`src/rtl/rgb2yuv_pkg.sv`:
```
// Shared imager constants: beat types, BT.601 full-range Q8 coefficients,
// rounding/offset constants and the converter latency.
package rgb2yuv_pkg;

   localparam int DTYPE_WIDTH = 4;

   localparam logic [DTYPE_WIDTH-1:0] DTYPE_FRAME_START = 4'h1;
   localparam logic [DTYPE_WIDTH-1:0] DTYPE_FRAME_END   = 4'h2;
   localparam logic [DTYPE_WIDTH-1:0] DTYPE_ROW_START   = 4'h3;
   localparam logic [DTYPE_WIDTH-1:0] DTYPE_ROW_END     = 4'h4;
   localparam logic [DTYPE_WIDTH-1:0] DTYPE_HEADER      = 4'h5;
   localparam logic [DTYPE_WIDTH-1:0] DTYPE_PIXEL       = 4'h8;
   localparam logic [DTYPE_WIDTH-1:0] DTYPE_PIXEL_MASK  = 4'h8;

   localparam logic signed [8:0] COEF_YR = 9'sd77;
   localparam logic signed [8:0] COEF_YG = 9'sd150;
   localparam logic signed [8:0] COEF_YB = 9'sd29;
   localparam logic signed [8:0] COEF_UR = -9'sd43;
   localparam logic signed [8:0] COEF_UG = -9'sd85;
   localparam logic signed [8:0] COEF_UB = 9'sd128;
   localparam logic signed [8:0] COEF_VR = 9'sd128;
   localparam logic signed [8:0] COEF_VG = -9'sd107;
   localparam logic signed [8:0] COEF_VB = -9'sd21;

   localparam int RND_CONST       = 128;
   localparam int CHROMA_OFFSET   = 128;
   localparam int RGB2YUV_LATENCY = 3;

   // Per-beat treatment chosen at stage 0 and carried with the data.
   typedef enum logic [1:0] {
      MODE_ZERO = 2'd0,
      MODE_CONV = 2'd1,
      MODE_BYP  = 2'd2
   } csc_mode_e;

endpackage

```
`src/rtl/csc_dot3.sv`:
```
// Two-stage signed three-term Q8 dot product with round-to-floor, offset and
// clamp to 0..255; also carries a bypass value and a zero/bypass/convert mode.
module csc_dot3
   import rgb2yuv_pkg::*;
#(
   parameter logic signed [8:0] C0     = 9'sd0,
   parameter logic signed [8:0] C1     = 9'sd0,
   parameter logic signed [8:0] C2     = 9'sd0,
   parameter int                OFFSET = 0
) (
   input  logic       clk,
   input  logic       reset,
   input  csc_mode_e  mode_i,
   input  logic [7:0] x0_i,
   input  logic [7:0] x1_i,
   input  logic [7:0] x2_i,
   input  logic [7:0] byp_i,
   output logic [7:0] res_o
);

   logic signed [16:0] prod0_d, prod1_d, prod2_d;
   logic signed [16:0] prod0_p1_q, prod1_p1_q, prod2_p1_q;
   csc_mode_e          mode_p1_q;
   logic [7:0]         byp_p1_q;
   logic signed [18:0] sum_p2;
   logic [7:0]         res_d, res_p2_q;

   function automatic logic signed [16:0] mul_u8(input logic [7:0] x,
                                                 input logic signed [8:0] c);
      return 17'(signed'({1'b0, x})) * 17'(c);
   endfunction

   // Add half an LSB then arithmetic shift: floor((s + 128) / 256).
   function automatic logic signed [18:0] round_q8(input logic signed [18:0] s);
      logic signed [18:0] t;
      t = s + 19'(RND_CONST);
      return t >>> 8;
   endfunction

   function automatic logic [7:0] clamp_u8(input logic signed [18:0] v);
      if (v < 19'sd0)
         return 8'd0;
      else if (v > 19'sd255)
         return 8'hFF;
      else
         return v[7:0];
   endfunction

   always_comb begin
      prod0_d = mul_u8(x0_i, C0);
      prod1_d = mul_u8(x1_i, C1);
      prod2_d = mul_u8(x2_i, C2);
   end

   // stage 1: products
   always_ff @(posedge clk) begin
      if (reset) begin
         prod0_p1_q <= '0;
         prod1_p1_q <= '0;
         prod2_p1_q <= '0;
         mode_p1_q  <= MODE_ZERO;
         byp_p1_q   <= '0;
      end else begin
         prod0_p1_q <= prod0_d;
         prod1_p1_q <= prod1_d;
         prod2_p1_q <= prod2_d;
         mode_p1_q  <= mode_i;
         byp_p1_q   <= byp_i;
      end
   end

   always_comb begin
      sum_p2 = 19'(prod0_p1_q) + 19'(prod1_p1_q) + 19'(prod2_p1_q);
      res_d  = 8'd0;
      case (mode_p1_q)
         MODE_CONV: res_d = clamp_u8(round_q8(sum_p2) + 19'(OFFSET));
         MODE_BYP:  res_d = byp_p1_q;
         default:   res_d = 8'd0;
      endcase
   end

   // stage 2: rounded, offset, clamped result
   always_ff @(posedge clk) begin
      if (reset)
         res_p2_q <= '0;
      else
         res_p2_q <= res_d;
   end

   assign res_o = res_p2_q;

endmodule

```
`src/rtl/rgb2yuv.sv`:
```
// RGB to full-range BT.601 YUV converter, fixed 3-cycle latency for every beat.
// Holds the input register, the per-beat mode decision and the sideband delay.
module rgb2yuv
   import rgb2yuv_pkg::*;
#(
   parameter int PIXEL_WIDTH = 8
) (
   input  logic                   clk,
   input  logic                   reset,
   input  logic                   enable,
   input  logic                   dvi,
   input  logic [DTYPE_WIDTH-1:0] dtypei,
   input  logic [15:0]            meta_datai,
   input  logic [PIXEL_WIDTH-1:0] ri,
   input  logic [PIXEL_WIDTH-1:0] gi,
   input  logic [PIXEL_WIDTH-1:0] bi,
   output logic                   dvo,
   output logic [DTYPE_WIDTH-1:0] dtypeo,
   output logic [15:0]            meta_datao,
   output logic [7:0]             yo,
   output logic [7:0]             uo,
   output logic [7:0]             vo
);

   logic                   dv_p0_q, dv_p1_q, dv_p2_q;
   logic [DTYPE_WIDTH-1:0] dtype_p0_q, dtype_p1_q, dtype_p2_q;
   logic [15:0]            meta_p0_q, meta_p1_q, meta_p2_q;
   logic                   en_p0_q;
   logic [7:0]             r8_p0_q, g8_p0_q, b8_p0_q;
   csc_mode_e              mode_p0;

   // stage 0: input register, components truncated to their top 8 bits
   always_ff @(posedge clk) begin
      if (reset) begin
         dv_p0_q    <= 1'b0;
         dtype_p0_q <= '0;
         meta_p0_q  <= '0;
         en_p0_q    <= 1'b0;
         r8_p0_q    <= '0;
         g8_p0_q    <= '0;
         b8_p0_q    <= '0;
      end else begin
         dv_p0_q    <= dvi;
         dtype_p0_q <= dtypei;
         meta_p0_q  <= meta_datai;
         en_p0_q    <= enable;
         r8_p0_q    <= ri[PIXEL_WIDTH-1 -: 8];
         g8_p0_q    <= gi[PIXEL_WIDTH-1 -: 8];
         b8_p0_q    <= bi[PIXEL_WIDTH-1 -: 8];
      end
   end

   always_comb begin
      mode_p0 = MODE_ZERO;
      if ((dtype_p0_q & DTYPE_PIXEL_MASK) != '0)
         mode_p0 = en_p0_q ? MODE_CONV : MODE_BYP;
   end

   // stages 1-2: sideband delay matching the dot-product pipeline
   always_ff @(posedge clk) begin
      if (reset) begin
         dv_p1_q    <= 1'b0;
         dtype_p1_q <= '0;
         meta_p1_q  <= '0;
         dv_p2_q    <= 1'b0;
         dtype_p2_q <= '0;
         meta_p2_q  <= '0;
      end else begin
         dv_p1_q    <= dv_p0_q;
         dtype_p1_q <= dtype_p0_q;
         meta_p1_q  <= meta_p0_q;
         dv_p2_q    <= dv_p1_q;
         dtype_p2_q <= dtype_p1_q;
         meta_p2_q  <= meta_p1_q;
      end
   end

   csc_dot3 #(.C0(COEF_YR), .C1(COEF_YG), .C2(COEF_YB), .OFFSET(0)) u_dot_y (
      .clk(clk), .reset(reset), .mode_i(mode_p0),
      .x0_i(r8_p0_q), .x1_i(g8_p0_q), .x2_i(b8_p0_q), .byp_i(r8_p0_q),
      .res_o(yo)
   );

   csc_dot3 #(.C0(COEF_UR), .C1(COEF_UG), .C2(COEF_UB), .OFFSET(CHROMA_OFFSET)) u_dot_u (
      .clk(clk), .reset(reset), .mode_i(mode_p0),
      .x0_i(r8_p0_q), .x1_i(g8_p0_q), .x2_i(b8_p0_q), .byp_i(g8_p0_q),
      .res_o(uo)
   );

   csc_dot3 #(.C0(COEF_VR), .C1(COEF_VG), .C2(COEF_VB), .OFFSET(CHROMA_OFFSET)) u_dot_v (
      .clk(clk), .reset(reset), .mode_i(mode_p0),
      .x0_i(r8_p0_q), .x1_i(g8_p0_q), .x2_i(b8_p0_q), .byp_i(b8_p0_q),
      .res_o(vo)
   );

   assign dvo        = dv_p2_q;
   assign dtypeo     = dtype_p2_q;
   assign meta_datao = meta_p2_q;

endmodule

```
`config.mk`:
```
export PLATFORM = ihp-sg13g2
export DESIGN_NAME = rgb2yuv
export DESIGN_NICKNAME = d
export VERILOG_FILES = /design/src/rtl/rgb2yuv_pkg.sv /design/src/rtl/csc_dot3.sv /design/src/rtl/rgb2yuv.sv
export SDC_FILE = /design/constraint.sdc
export NUM_CORES = 1
export LEC_CHECK = 0
export ABC_AREA = 1
export ABC_CLOCK_PERIOD_IN_PS = 2000
export BUFFER_PORTS_ARGS = -buffer_cell sg13g2_buf_4
export CORE_UTILIZATION = 50
export DETAILED_ROUTE_END_ITERATION = 8
export GPL_TIMING_DRIVEN = 0
export PLACE_DENSITY = 0.75
export SLEW_MARGIN = 20
export SYNTH_ARGS = -nofsm -noshare
export SYNTH_HDL_FRONTEND = slang
export SYNTH_SLANG_ARGS = --single-unit
```
`constraint.sdc`:
```
create_clock -name clk -period 2 [get_ports clk]
set_input_delay 0.1 -clock clk [delete_from_list [all_inputs] [get_ports clk]]
set_output_delay 0.1 -clock clk [all_outputs]
set_load 0.01 [all_outputs]
```
Word-level counts from Yosys, hierarchy flattened --
Cells that the tools add are included.
Cells by class: $add $sub $neg 11, multipliers 7, bitwise logic cells 1, eq/ne operators 2, mux-type cells 10, reductions and logical operators 1, $lt $le $gt $ge 6
Operators by type and width (count):
- 19-bit by 9-bit adder with 19-bit output (second input constant) | 3
- 8-bit two-way mux | 6
- 8-bit one-hot mux with 2 select lines | 3
- 19-bit by 9-bit > comparator with 1-bit output (second input constant) | 2
- 19-bit by 1-bit less-than comparator with 1-bit output (second input constant) | 2
- 16-bit by 17-bit adder with 18-bit output | 2
- 9-bit by 8-bit multiplier with 17-bit output (second input constant) | 2
- 8-bit by 7-bit multiplier with 15-bit output (second input constant) | 2
- 11-bit by 9-bit adder with 12-bit output (second input constant) | 2
- 18-bit by 15-bit adder with 19-bit output | 1
- 18-bit by 16-bit adder with 19-bit output | 1
- 17-bit by 13-bit adder with 18-bit output | 1
- 15-bit by 16-bit adder with 17-bit output | 1
- 9-bit by 7-bit multiplier with 16-bit output (second input constant) | 1
- 9-bit by 6-bit multiplier with 15-bit output (second input constant) | 1
- 8-bit by 5-bit multiplier with 13-bit output (second input constant) | 1
- 11-bit by 9-bit > comparator with 1-bit output (second input constant) | 1
- 11-bit by 1-bit less-than comparator with 1-bit output (second input constant) | 1
- 2-bit by 1-bit equality test with 1-bit output (second input constant) | 1
- 2-bit equality test (second input constant) | 1
- 2-bit two-way mux | 1
- 2-bit OR reduction | 1
- 1-bit NOT | 1
Storage, ports and cells: output and inout port bits 45, input port bits 48, register bits after elaboration 247

Longest topological paths before layout --
Gate-level depths: netlist of run 1.
depth after elaboration 8, depth in mapped cells 27, depth with buffers taken out 26

Modules after synthesis --
Synthesis of run 1 repeated with hierarchy kept, for this count alone.
Unflattened totals: cells, all modules 2472, area, all modules 32738.8 um^2
By module, submodules not included:
- csc_dot3 (u_dot_y) | area each 9757.6 um^2, cells each 797, instances 1, sequential area each 2988.3 um^2
- csc_dot3 (u_dot_u) | area each 8879.7 um^2, cells each 729, instances 1, sequential area each 2792.4 um^2
- csc_dot3 (u_dot_v) | area each 8326.2 um^2, cells each 668, instances 1, sequential area each 2743.4 um^2
- rgb2yuv | area each 5775.2 um^2, cells each 278, instances 1, sequential area each 4311.0 um^2

Worst setup path before layout of run 1 --
Ideal clock, no wire load.
path kind reg-to-reg, from register g8_p0_q[3], to register u_dot_u.prod1_p1_q[14], arrival time 1989 ps, setup slack -107 ps, cell stages (with the launch flop) 21, required time 1882 ps, cells stage by stage dfrbpq_1 buf_16 inv_8 nor2_2 nor2_2 xnor2_1 xnor2_1 xnor2_1 xor2_1 xor2_1 xnor2_1 nor2_2 o21ai_1 nor2_1 o21ai_1 nor2_2 o21ai_1 nand2b_1 o21ai_1 nor2_2 nor2_1
On the way: longest elaborated chain between the ends 1
RTL lines:
- start: declaration | RTL line rgb2yuv.sv:29 | logic [7:0] r8_p0_q, g8_p0_q, b8_p0_q;
- start signal: assignment | RTL line rgb2yuv.sv:48 | g8_p0_q <= gi[PIXEL_WIDTH-1 -: 8];
- 9-bit by 8-bit multiplier with 17-bit output | RTL line csc_dot3.sv:30 | return 17'(signed'({1'b0, x})) * 17'(c);
- end signal: assignment | RTL line csc_dot3.sv:65 | prod1_p1_q <= prod1_d;
- end: declaration | RTL line csc_dot3.sv:22 | logic signed [16:0] prod0_p1_q, prod1_p1_q, prod2_p1_q;
No other way between the ends. A chain may end at the register's enable or synchronous reset.

Worst setup path after layout of run 1 --
from register g8_p0_q[0], to register u_dot_v.prod1_p1_q[14]
On the way: longest elaborated chain between the ends 1
RTL lines (RTL line):
- 9-bit by 8-bit multiplier with 17-bit output | csc_dot3.sv:30
- end signal: assignment | csc_dot3.sv:65
- end: declaration | csc_dot3.sv:22
No other way between the ends.

==> results.txt, run 1 <==
Setup crit end kind = flip-flop
footprint of the multi-input gates = 16600 µm²
Crit-path slowest cell = xnor2_1
Synth Instances = 2161
Reg area = 11100 µm²
crit path time final = 2.55 ns
PD cells = 406 nW/µm²
Layout Nets = 3126
R2R Setup Slk = -0.55 ns
CTS tree = done
Fmax achieved = 392 MHz
Tap Cells = 0
Die ar. = 75300 µm²
busiest grt layer = Metal2
mean post-synth cell area = 13.3 µm²
Post-DP HPWL = 47.0 mm
Placed Area = 32000 µm²
IO Pins = 93
critical path data required time = 2.15 ns
Hold Fails Final Rpt = 0
post-route DRC violation count = 0
vias = 17356
CP Max Fanout = 8
Netlist cell types = 32
switch share = 27.9%
Clock Sinks = 225
Final setup viols = 72
I/O Buffers = 91
startpoint types = flip-flop
P_leak = 1330 nW
Reg power frac = 41.6%
final setup margin = -0.554 ns
Placer Congestion = 0.486
Sw Pwr = 0.00455 W
Setup CP Type = flip-flop to flip-flop
Pwr Total = 0.0163 W
worst IR drop on VDD = 18.8 mV
Mapped Area = 28700 µm²
CP peak stage delay = 0.19 ns
TritonCTS Buffers = 38
Core ar. = 56000 µm²
hold depth = 2
GRT Metal3 Usage = 16.5%
Slew Viols, Final = 0
grt Metal2 use = 30.2%
post-synthesis sequential area ratio = 38.4%
period utilisation layout = 128%
vias per inst = 5.63
Routed WL per cell = 24.1 µm
Worst Reg-to-Reg Cells = 24
Die Span Y = 274 µm
largest net degree at the start of global routing = 9
RSZ-0062 raised after global routing = yes
#FFs+latches synth = 225
final clock skew = 0.0160 ns
CTS HTree Levels = 3
Worst Path Arrival = 2.70 ns
hold crit path type = input pin to flip-flop
Layout area overhead = 39.7%
Antenna Nets Post-Route = 0
failing checks = setup timing
fraction of layout cells with a size suffix above 1 = 20.7%
antenna violations before repair = 1
Root Buffer = buf_8
Slew @ Worst Pin = 0.436 ns
maxcap violations = 0
combinational share of power = 33.0%
worst path cell trace = buf_4, buf_8, nor2_2, nor2_2, xnor2_1, xnor2_1, xnor2_1, xnor2_1, xnor2_1, inv_2, nand2_2, nand2_2, inv_2, nand2_2, a21oi_2, nand2_2, o21ai_1, nand2_1, o21ai_1, inv_2, nor2_2, nand2b_1, nand2_2, a21oi_2
internal power = 0.0117 W
final instance area = 40100 µm²
drt initial violations = 1334
Setup TNS Final = -19.68 ns
site row count = 62
Routed WL = 74.4 mm
number of warning messages in the yosys log = 1
total gr overflow = 0
max-fanout violation count = 0
outcome = finished with violations
Clock power frac = 25.5%
gr usage total = 11.7%
DIE WIDTH = 274 µm
slew margin rel. = 82.6%
n_diodes = 0
Clk Latency, worst-skew pair = 0.30 ns
drt pass-1 iters = 5
first-pass GRT wire length = 104 mm
Metal4 Use GR = 1.57%
maximum clock insertion buffer count = 3
Starting Density = 51.2%
clock transition time at the flip-flop clock pins of the worst setup and hold paths = 0.03 ns
Filler cells = 2468
vias in the first global route = 15493
==> repair_timing <==
item,in CTS,in global routing
setup endpoints to repair,79,79
setup buffers,434,168
resized for setup,278,224
pin swaps,173,219
hold endpoints to repair,46,0
hold buffers,46,0
==> placed cells by master, fill, tap and decap left out, drive strengths merged <==
cell type | Yosys | routed
a21o | 21 | 21
a21oi | 162 | 162
a22oi | 8 | 8
and2 | 38 | 38
and3 | 4 | 4
buf | 83 | 732
dfrbpq | 225 | 225
dlygate4sd3 | 0 | 46
inv | 233 | 234
nand2 | 379 | 379
nand2b | 56 | 56
nand3 | 65 | 65
nand3b | 1 | 1
nand4 | 3 | 3
nor2 | 275 | 275
nor2b | 158 | 158
nor3 | 29 | 29
nor4 | 2 | 2
o21ai | 107 | 107
or2 | 14 | 14
tiehi | 1 | 225
xnor2 | 192 | 192
xor2 | 105 | 105
==> registers in the layout (all words and copies together), names as in the netlist, 10 cells and up <==
name and count:
meta_p1_q 16, u_dot_y.prod2_p1_q 13, u_dot_v.prod1_p1_q 15, u_dot_y.prod0_p1_q 13
meta_p0_q 16, meta_datao 16, u_dot_v.prod2_p1_q 13, u_dot_u.prod1_p1_q 10
u_dot_u.prod0_p1_q 12, u_dot_y.prod1_p1_q 15
==> layout make-up <==
class                   instances  share of cell area [%]
clock buffers                  42                    4.27
repair buffers                669                    16.8
plain buffers                  67                    2.14
tie cells                     225                    4.08
flip-flops and latches        225                    27.6
clock inverters                 1                  0.0136
inverters                     233                    3.76
multi-input cells            1619                    41.3
==> cells by family (layout without fill, tap and decap cells) <==
family | Yosys count | after routing | synth area share, %
other | 1 | 225 | 0.0253
AND/OR/NAND/NOR | 1024 | 1024 | 28.9
XOR/XNOR | 297 | 297 | 15.0
buffers and inverters | 316 | 1012 | 7.80
AO/OA/AOI/OAI | 298 | 298 | 9.80
flip-flops | 225 | 225 | 38.4
==> through the flow <==
step           hold slack, ns  utilization (%)  std cells  worst slack, ns
2_1_floorplan           0.190                -       2385          -0.0922
5_1_grt                0.0703             71.5       3081           -0.724
4_1_cts                0.0575             68.7       3003           -0.452
6_report               0.0691             71.5       3081           -0.554
3_3_place_gp            0.237             56.5       2476           -0.504
3_5_place_dp            0.249             57.1       2522           -0.861
==> power by group through the flow <==
stage / Sequential (W) / Combinational, W / Clock, W
after CTS: 0.00676 / 0.00467 / 0.00416
after detailed placement: 0.00679 / 0.00378 / 0
final: 0.00677 / 0.00537 / 0.00414
after global routing: 0.00679 / 0.00579 / 0.00434
after floorplan: 0.00671 / 0.00308 / 0
after global placement: 0.00679 / 0.00365 / 0
==> cell usage after synthesis <==
cell,instances,area (µm²)
buf_2,11,99.8
nor2_2,24,261
nand3b_1,1,12.7
buf_4,6,87.1
and3_1,4,50.8
buf_8,12,283
o21ai_1,107,971
a21o_1,21,267
nand4_1,3,32.7
inv_8,2,36.3
inv_1,215,1170
inv_4,4,43.5
nand3_1,65,590
nor2_1,251,1820
nor4_1,2,21.8
xnor2_1,192,2790
nand2_2,17,185
inv_2,12,87.1
nand2_1,362,2630
a21oi_1,159,1440
a21oi_2,3,43.5
nand2b_1,56,508
a22oi_1,8,86.8
or2_1,14,127
buf_1,53,385
nor2b_1,158,1430
dfrbpq_1,225,11000
and2_1,38,345
tiehi,1,7.26
xor2_1,105,1520
nor3_1,29,263
buf_16,1,45.4
==> metal layers <==
metal   share of wire [%]  wire length, µm
Metal2                 50            37400
Metal3                 37            27800
Metal4                 12             9070
Metal5               0.11               80
==> critical path, delay by kind of cell (launching register included) <==
kind	cells	cell delay, ns
buffers and inverters	5	0.33
AO/OA/AOI/OAI	4	0.38
AND/OR/NAND/NOR	10	0.70
flip-flops	1	0.18
XOR/XNOR	5	0.79
==> path summary, 6_finish.rpt <==
kind / from / endpoint
worst max-delay path: g8_p0_q[0] / u_dot_v.prod1_p1_q[14]
worst min-delay path: reset / u_dot_v.prod1_p1_q[1]
worst max register to register: g8_p0_q[0] / u_dot_v.prod1_p1_q[14]
worst min register to register: dtype_p1_q[3] / dtypeo[3]
Power figures use the tool's default switching activity.
==> inputs of run 2 (changes only) <==
Settings changed: GPL_TIMING_DRIVEN 0 to not set.
==> run 2 against run 1 <==
  * The run still ends with setup timing unresolved
  * Global-route usage grew 0.60 points
  * Worst hold slack gained 0.18 ns
  * Wire length grew 2.4%
  * Non-clock buffer count grew 290
  * Critical path type unchanged
==> results.txt, run 2 (synthesis gave the netlist of run 1 again) <==
outcome = finished with violations
failing checks = setup timing
vias per inst = 5.48
worst IR drop on VDD = 8.11 mV
CTS HTree Levels = 3
IO Pins = 93
Final setup viols = 70
Hold Fails Final Rpt = 0
Placer Congestion = 0.507
period utilisation layout = 127%
Metal3 wire length = 27.1 mm
Die ar. = 75300 µm²
Layout Nets = 3416
maxcap violations = 0
Clk Latency, worst-skew pair = 0.30 ns
Starting Density = 51.2%
I/O Buffers = 92
R2R Setup Slk = -0.55 ns
PD cells = 399 nW/µm²
site row count = 62
RSZ-0062 raised after global routing = yes
first-pass GRT wire length = 112 mm
WL Metal2 = 40.1 mm
Fmax achieved = 393 MHz
clock transition time at the flip-flop clock pins of the worst setup and hold paths = 0.03 ns
final clock skew = 0.0128 ns
commonest cells after routing, fill and taps aside = buf_1, nand2_1, tiehi
Tap Cells = 0
antenna violations before repair = 0
Metal4 Routed Length = 8.79 mm
Setup crit end kind = flip-flop
Reg area = 11100 µm²
Routed WL = 76.2 mm
Slew @ Worst Pin = 0.377 ns
DIE WIDTH = 274 µm
max-fanout violation count = 0
CP Launch Point = b8_p0_q[3]
drt pass-1 iters = 5
drt initial violations = 1473
final hold slack = 0.250 ns
startpoint types = flip-flop
Clock Sinks = 225
gr usage total = 12.2%
fraction of layout cells with a size suffix above 1 = 18.6%
Worst Reg-to-Reg Cells = 23
n_diodes = 0
CP Max Fanout = 7
Filler cells = 2326
final setup margin = -0.547 ns
Antenna Nets Post-Route = 0
largest net degree at the start of global routing = 9
P_leak = 1250 nW
hold crit path type = flip-flop to flip-flop
Core ar. = 56000 µm²
reg-to-reg critical path startpoint = b8_p0_q[3]
crit path capture = u_dot_v.prod2_p1_q[13]
worst r2r dst = u_dot_v.prod2_p1_q[13]
critical path data required time = 2.17 ns
Root Buffer = buf_8
maximum clock insertion buffer count = 3
Slew Viols, Final = 0
Sw Pwr = 0.00466 W
switch share = 28.1%
Layout area overhead = 45.0%
vias in the first global route = 16893
Reg power frac = 41.1%
slew margin rel. = 85.0%
Setup CP Type = flip-flop to flip-flop
internal power = 0.0119 W
crit path time final = 2.55 ns
CTS tree = done
Die Span Y = 274 µm
combinational share of power = 34.0%
commonest non-fill, non-tap cell in the layout = buf_1
Worst Path Arrival = 2.72 ns
total gr overflow = 0
pre-CTS WS = -0.291 ns
Routed WL per cell = 22.6 µm
Clock power frac = 24.9%
footprint of the multi-input gates = 16500 µm²
Pwr Total = 0.0166 W
vias = 18460
post-route DRC violation count = 0
Post-DP HPWL = 48.5 mm
TritonCTS Buffers = 38
==> run 2: timing repair <==
item / CTS / global route
setup buffers: 318 / 149
hold endpoints to repair: 47 / 0
pin swaps: 155 / 201
gates resized for setup: 218 / 213
hold buffers: 49 / 0
setup endpoints to repair: 63 / 81
==> run 2: per-layer routing <==
metal	track usage, %	vias up	share of wire (%)
Metal5	0.104	-	0.31
Metal1	-	9066	-
Metal2	32.9	8177	53
Metal4	1.48	14	12
Metal3	16.4	1203	36
==> run 2: per-stage QoR <==
step                      instance area, µm²  setup TNS, ns  cells  utilization (%)
final                                  41600         -15.58   3371             74.2
after global placement                 34900          -4.47   2948             62.2
after detailed placement               34900          -8.58   2948             62.2
after floorplan                        30300         -0.412   2385                -
after global routing                   41600         -26.70   3371             74.2
after CTS                              40500          -4.85   3340             72.2
==> run 2: power by group through the flow <==
| stage | Clock, W | Combinational, W | Sequential [W] |
|---|---|---|---|
| 3_3_place_gp | 0 | 0.00414 | 0.00683 |
| 2_1_floorplan | 0 | 0.00308 | 0.00671 |
| 4_1_cts | 0.00415 | 0.00498 | 0.00681 |
| 6_report | 0.00413 | 0.00564 | 0.00681 |
| 3_5_place_dp | 0 | 0.00429 | 0.00684 |
| 5_1_grt | 0.00432 | 0.00610 | 0.00684 |
==> run 2: how the worst min path moves through the flow <==
stage | from | end | slack [ns] | cells after the start
2_1_floorplan | bi[0] | b8_p0_q[0] | 0.19 | 1
3_3_place_gp | en_p0_q | u_dot_u.mode_p1_q[1] | 0.24 | 1
3_5_place_dp | en_p0_q | u_dot_u.mode_p1_q[1] | 0.24 | 1
4_1_cts | en_p0_q | u_dot_u.mode_p1_q[1] | 0.25 | 1
5_1_grt | meta_p1_q[14] | meta_datao[14] | 0.26 | 1
6_report | en_p0_q | u_dot_u.mode_p1_q[1] | 0.25 | 1
==> run 2: area by class of cell <==
type / count / share of cell area [%]
clock buffer: 42 / 4.11
clock inverter: 1 / 0.0131
inverter: 233 / 3.42
multi-input combinational: 1619 / 39.8
sequential: 225 / 26.6
tie: 225 / 3.93
timing repair buffer: 1026 / 22.1
==> run 2: critical path: stages, from the launching register on <==
cell      delay, ns
dfrbpq_2       0.26
inv_4          0.06
nor2_2         0.07
nor2_2         0.06
xnor2_1        0.13
buf_2          0.12
buf_1          0.08
nand2_2        0.05
o21ai_1        0.08
xor2_1         0.17
buf_1          0.09
inv_1          0.03
o21ai_1        0.14
xor2_1         0.19
xor2_1         0.20
nand2_2        0.10
nand2_2        0.06
nand2_2        0.06
nand2_2        0.05
nand2_2        0.06
o21ai_1        0.09
buf_2          0.11
a21oi_2        0.08
buf_1          0.08
==> inputs of run 3 (changes only) <==
Settings changed: SKIP_CTS_REPAIR_TIMING set to 1, TNS_END_PERCENT set to 20.
==> run 3 against run 2 <==
  * Critical path type unchanged
  * Critical path depth fell by 5
  * Clock power about the same
  * Design area shrank 7.8%
  * Utilization down 5.8 points
  * Sequential share of layout area increased by 2.2 points
  * Worst hold slack lost 0.0019 ns
  * Highest routed layer unchanged
  * The run still ends with setup timing unresolved
  * Non-clock buffer count decreased by 262
  * Critical endpoint is now u_dot_u.prod1_p1_q[14]
  * Total power is 6.5% lower
  * Combinational power shrank 18%
  * Die area did not move
==> results.txt, run 3 (synthesis gave the netlist of run 1 again) <==
internal power = 0.0115 W
startpoint types = flip-flop
largest net degree at the start of global routing = 9
max-fanout violation count = 0
Crit-path slowest cell = dfrbpq_2
vias per inst = 5.05
hold crit path type = flip-flop to flip-flop
P_leak = 1360 nW
drt initial violations = 706
Slew @ Worst Pin = 0.320 ns
maxcap violations = 0
Post-DP HPWL = 46.4 mm
footprint of the multi-input gates = 15800 µm²
Slew Viols, Final = 0
maximum clock insertion buffer count = 3
fraction of layout cells with a size suffix above 1 = 11.6%
vias in the first global route = 14935
combinational share of power = 29.8%
slew margin rel. = 87.3%
final instance area = 38300 µm²
final clock skew = 0.0107 ns
Setup crit end kind = flip-flop
Routed WL per cell = 19.0 µm
Final setup viols = 59
Setup CP Type = flip-flop to flip-flop
Placer Congestion = 0.496
Die Span Y = 274 µm
Reg area = 11100 µm²
Worst Path Arrival = 2.47 ns
Worst Hold Launch = en_p0_q
Sw Pwr = 0.00402 W
Die ar. = 75300 µm²
n_diodes = 0
Layout Nets = 3154
PD cells = 405 nW/µm²
drt pass-1 iters = 5
final setup margin = -0.302 ns
Tap Cells = 0
commonest non-fill, non-tap cell in the layout = buf_1
Antenna Nets Post-Route = 0
failing checks = setup timing
Core ar. = 56000 µm²
TritonCTS Buffers = 38
DIE WIDTH = 274 µm
Clk Latency, worst-skew pair = 0.30 ns
IO Pins = 93
critical path data required time = 2.17 ns
Setup TNS Final = -8.42 ns
Hold Fails Final Rpt = 0
gr usage total = 9.69%
outcome = finished with violations
site row count = 62
Layout area overhead = 33.7%
vias = 15706
CTS HTree Levels = 3
post-route DRC violation count = 0
RSZ-0062 raised after global routing = yes
worst path cell trace = nor2_2, nor2_2, xnor2_1, xnor2_1, xnor2_1, xor2_1, xor2_1, xnor2_1, nor2_2, o21ai_1, nor2_1, o21ai_1, nor2_2, o21ai_1, nand2b_1, o21ai_1, nor2_2, nor2_1
CP Max Fanout = 7
reg-to-reg critical path startpoint = g8_p0_q[1]
worst IR drop on VDD = 10.8 mV
Starting Density = 51.2%
first-pass GRT wire length = 89.6 mm
Fmax achieved = 434 MHz
Reg power frac = 43.7%
clock transition time at the flip-flop clock pins of the worst setup and hold paths = 0.03 ns
Routed WL = 59.1 mm
Clock Sinks = 225
crit-path most repeated cell = nor2_2
commonest cells after routing, fill and taps aside = buf_1, nand2_1, nor2_1
Root Buffer = buf_8
final hold slack = 0.248 ns
total gr overflow = 0
switch share = 25.9%
I/O Buffers = 92
Placed Area = 35000 µm²
crit path time final = 2.30 ns
Filler cells = 2731
Clock power frac = 26.5%
antenna violations before repair = 0
period utilisation layout = 115%
CTS tree = done
CP Launch Point = g8_p0_q[1]
CP peak stage delay = 0.24 ns
[run 3: through the flow]
step	power [W]	utilization, %	cells	setup WS [ns]
4_1_cts	0.0152	65.5	3011	-0.323
5_1_grt	0.0162	68.4	3109	-0.441
3_5_place_dp	0.0111	62.4	2968	-0.316
2_1_floorplan	0.00978	-	2385	-0.107
3_3_place_gp	0.0109	62.4	2968	-0.185
6_report	0.0155	68.4	3109	-0.302
[run 3: final cells by class]
| type | count | share of cell area (%) |
|---|---|---|
| Multi-Input combinational cell | 1619 | 41.3 |
| Clock inverter | 1 | 0.0142 |
| Timing Repair Buffer | 764 | 17.6 |
| Clock buffer | 42 | 4.46 |
| Tie cell | 225 | 4.26 |
| Sequential cell | 225 | 28.9 |
| Inverter | 233 | 3.52 |
[run 3: worst paths after layout]
| check | cells past startpoint | to | slack (ns) |
|---|---|---|---|
| hold / removal | 1 | u_dot_u.mode_p1_q[1] | 0.25 |
| hold reg to reg | 1 | u_dot_u.mode_p1_q[1] | 0.25 |
| setup reg to reg | 18 | u_dot_u.prod1_p1_q[14] | -0.30 |
| setup / recovery | 18 | u_dot_u.prod1_p1_q[14] | -0.30 |
[run 3: power groups by stage]
stage / clock (W) / sequential (W) / combinational [W]
after global placement: 0 / 0.00681 / 0.00411
after floorplan: 0 / 0.00671 / 0.00307
after global routing: 0.00433 / 0.00681 / 0.00510
after detailed placement: 0 / 0.00682 / 0.00425
after CTS: 0.00416 / 0.00677 / 0.00428
final: 0.00411 / 0.00678 / 0.00462
[run 3: metal layers]
layer,vias up,routed length (µm),global-route usage [%]
Metal5,-,100,0
Metal4,9,2440,0.102
Metal2,6746,32900,24.7
Metal3,421,23600,14.9
Metal1,8530,-,-
[run 3: critical path, delay by kind of cell, from the launching register on]
| kind | cells | cell delay [ns] |
|---|---|---|
| flip-flops | 1 | 0.24 |
| XOR/XNOR | 6 | 0.95 |
| AND/OR/NAND/NOR | 8 | 0.56 |
| AO/OA/AOI/OAI | 4 | 0.45 |
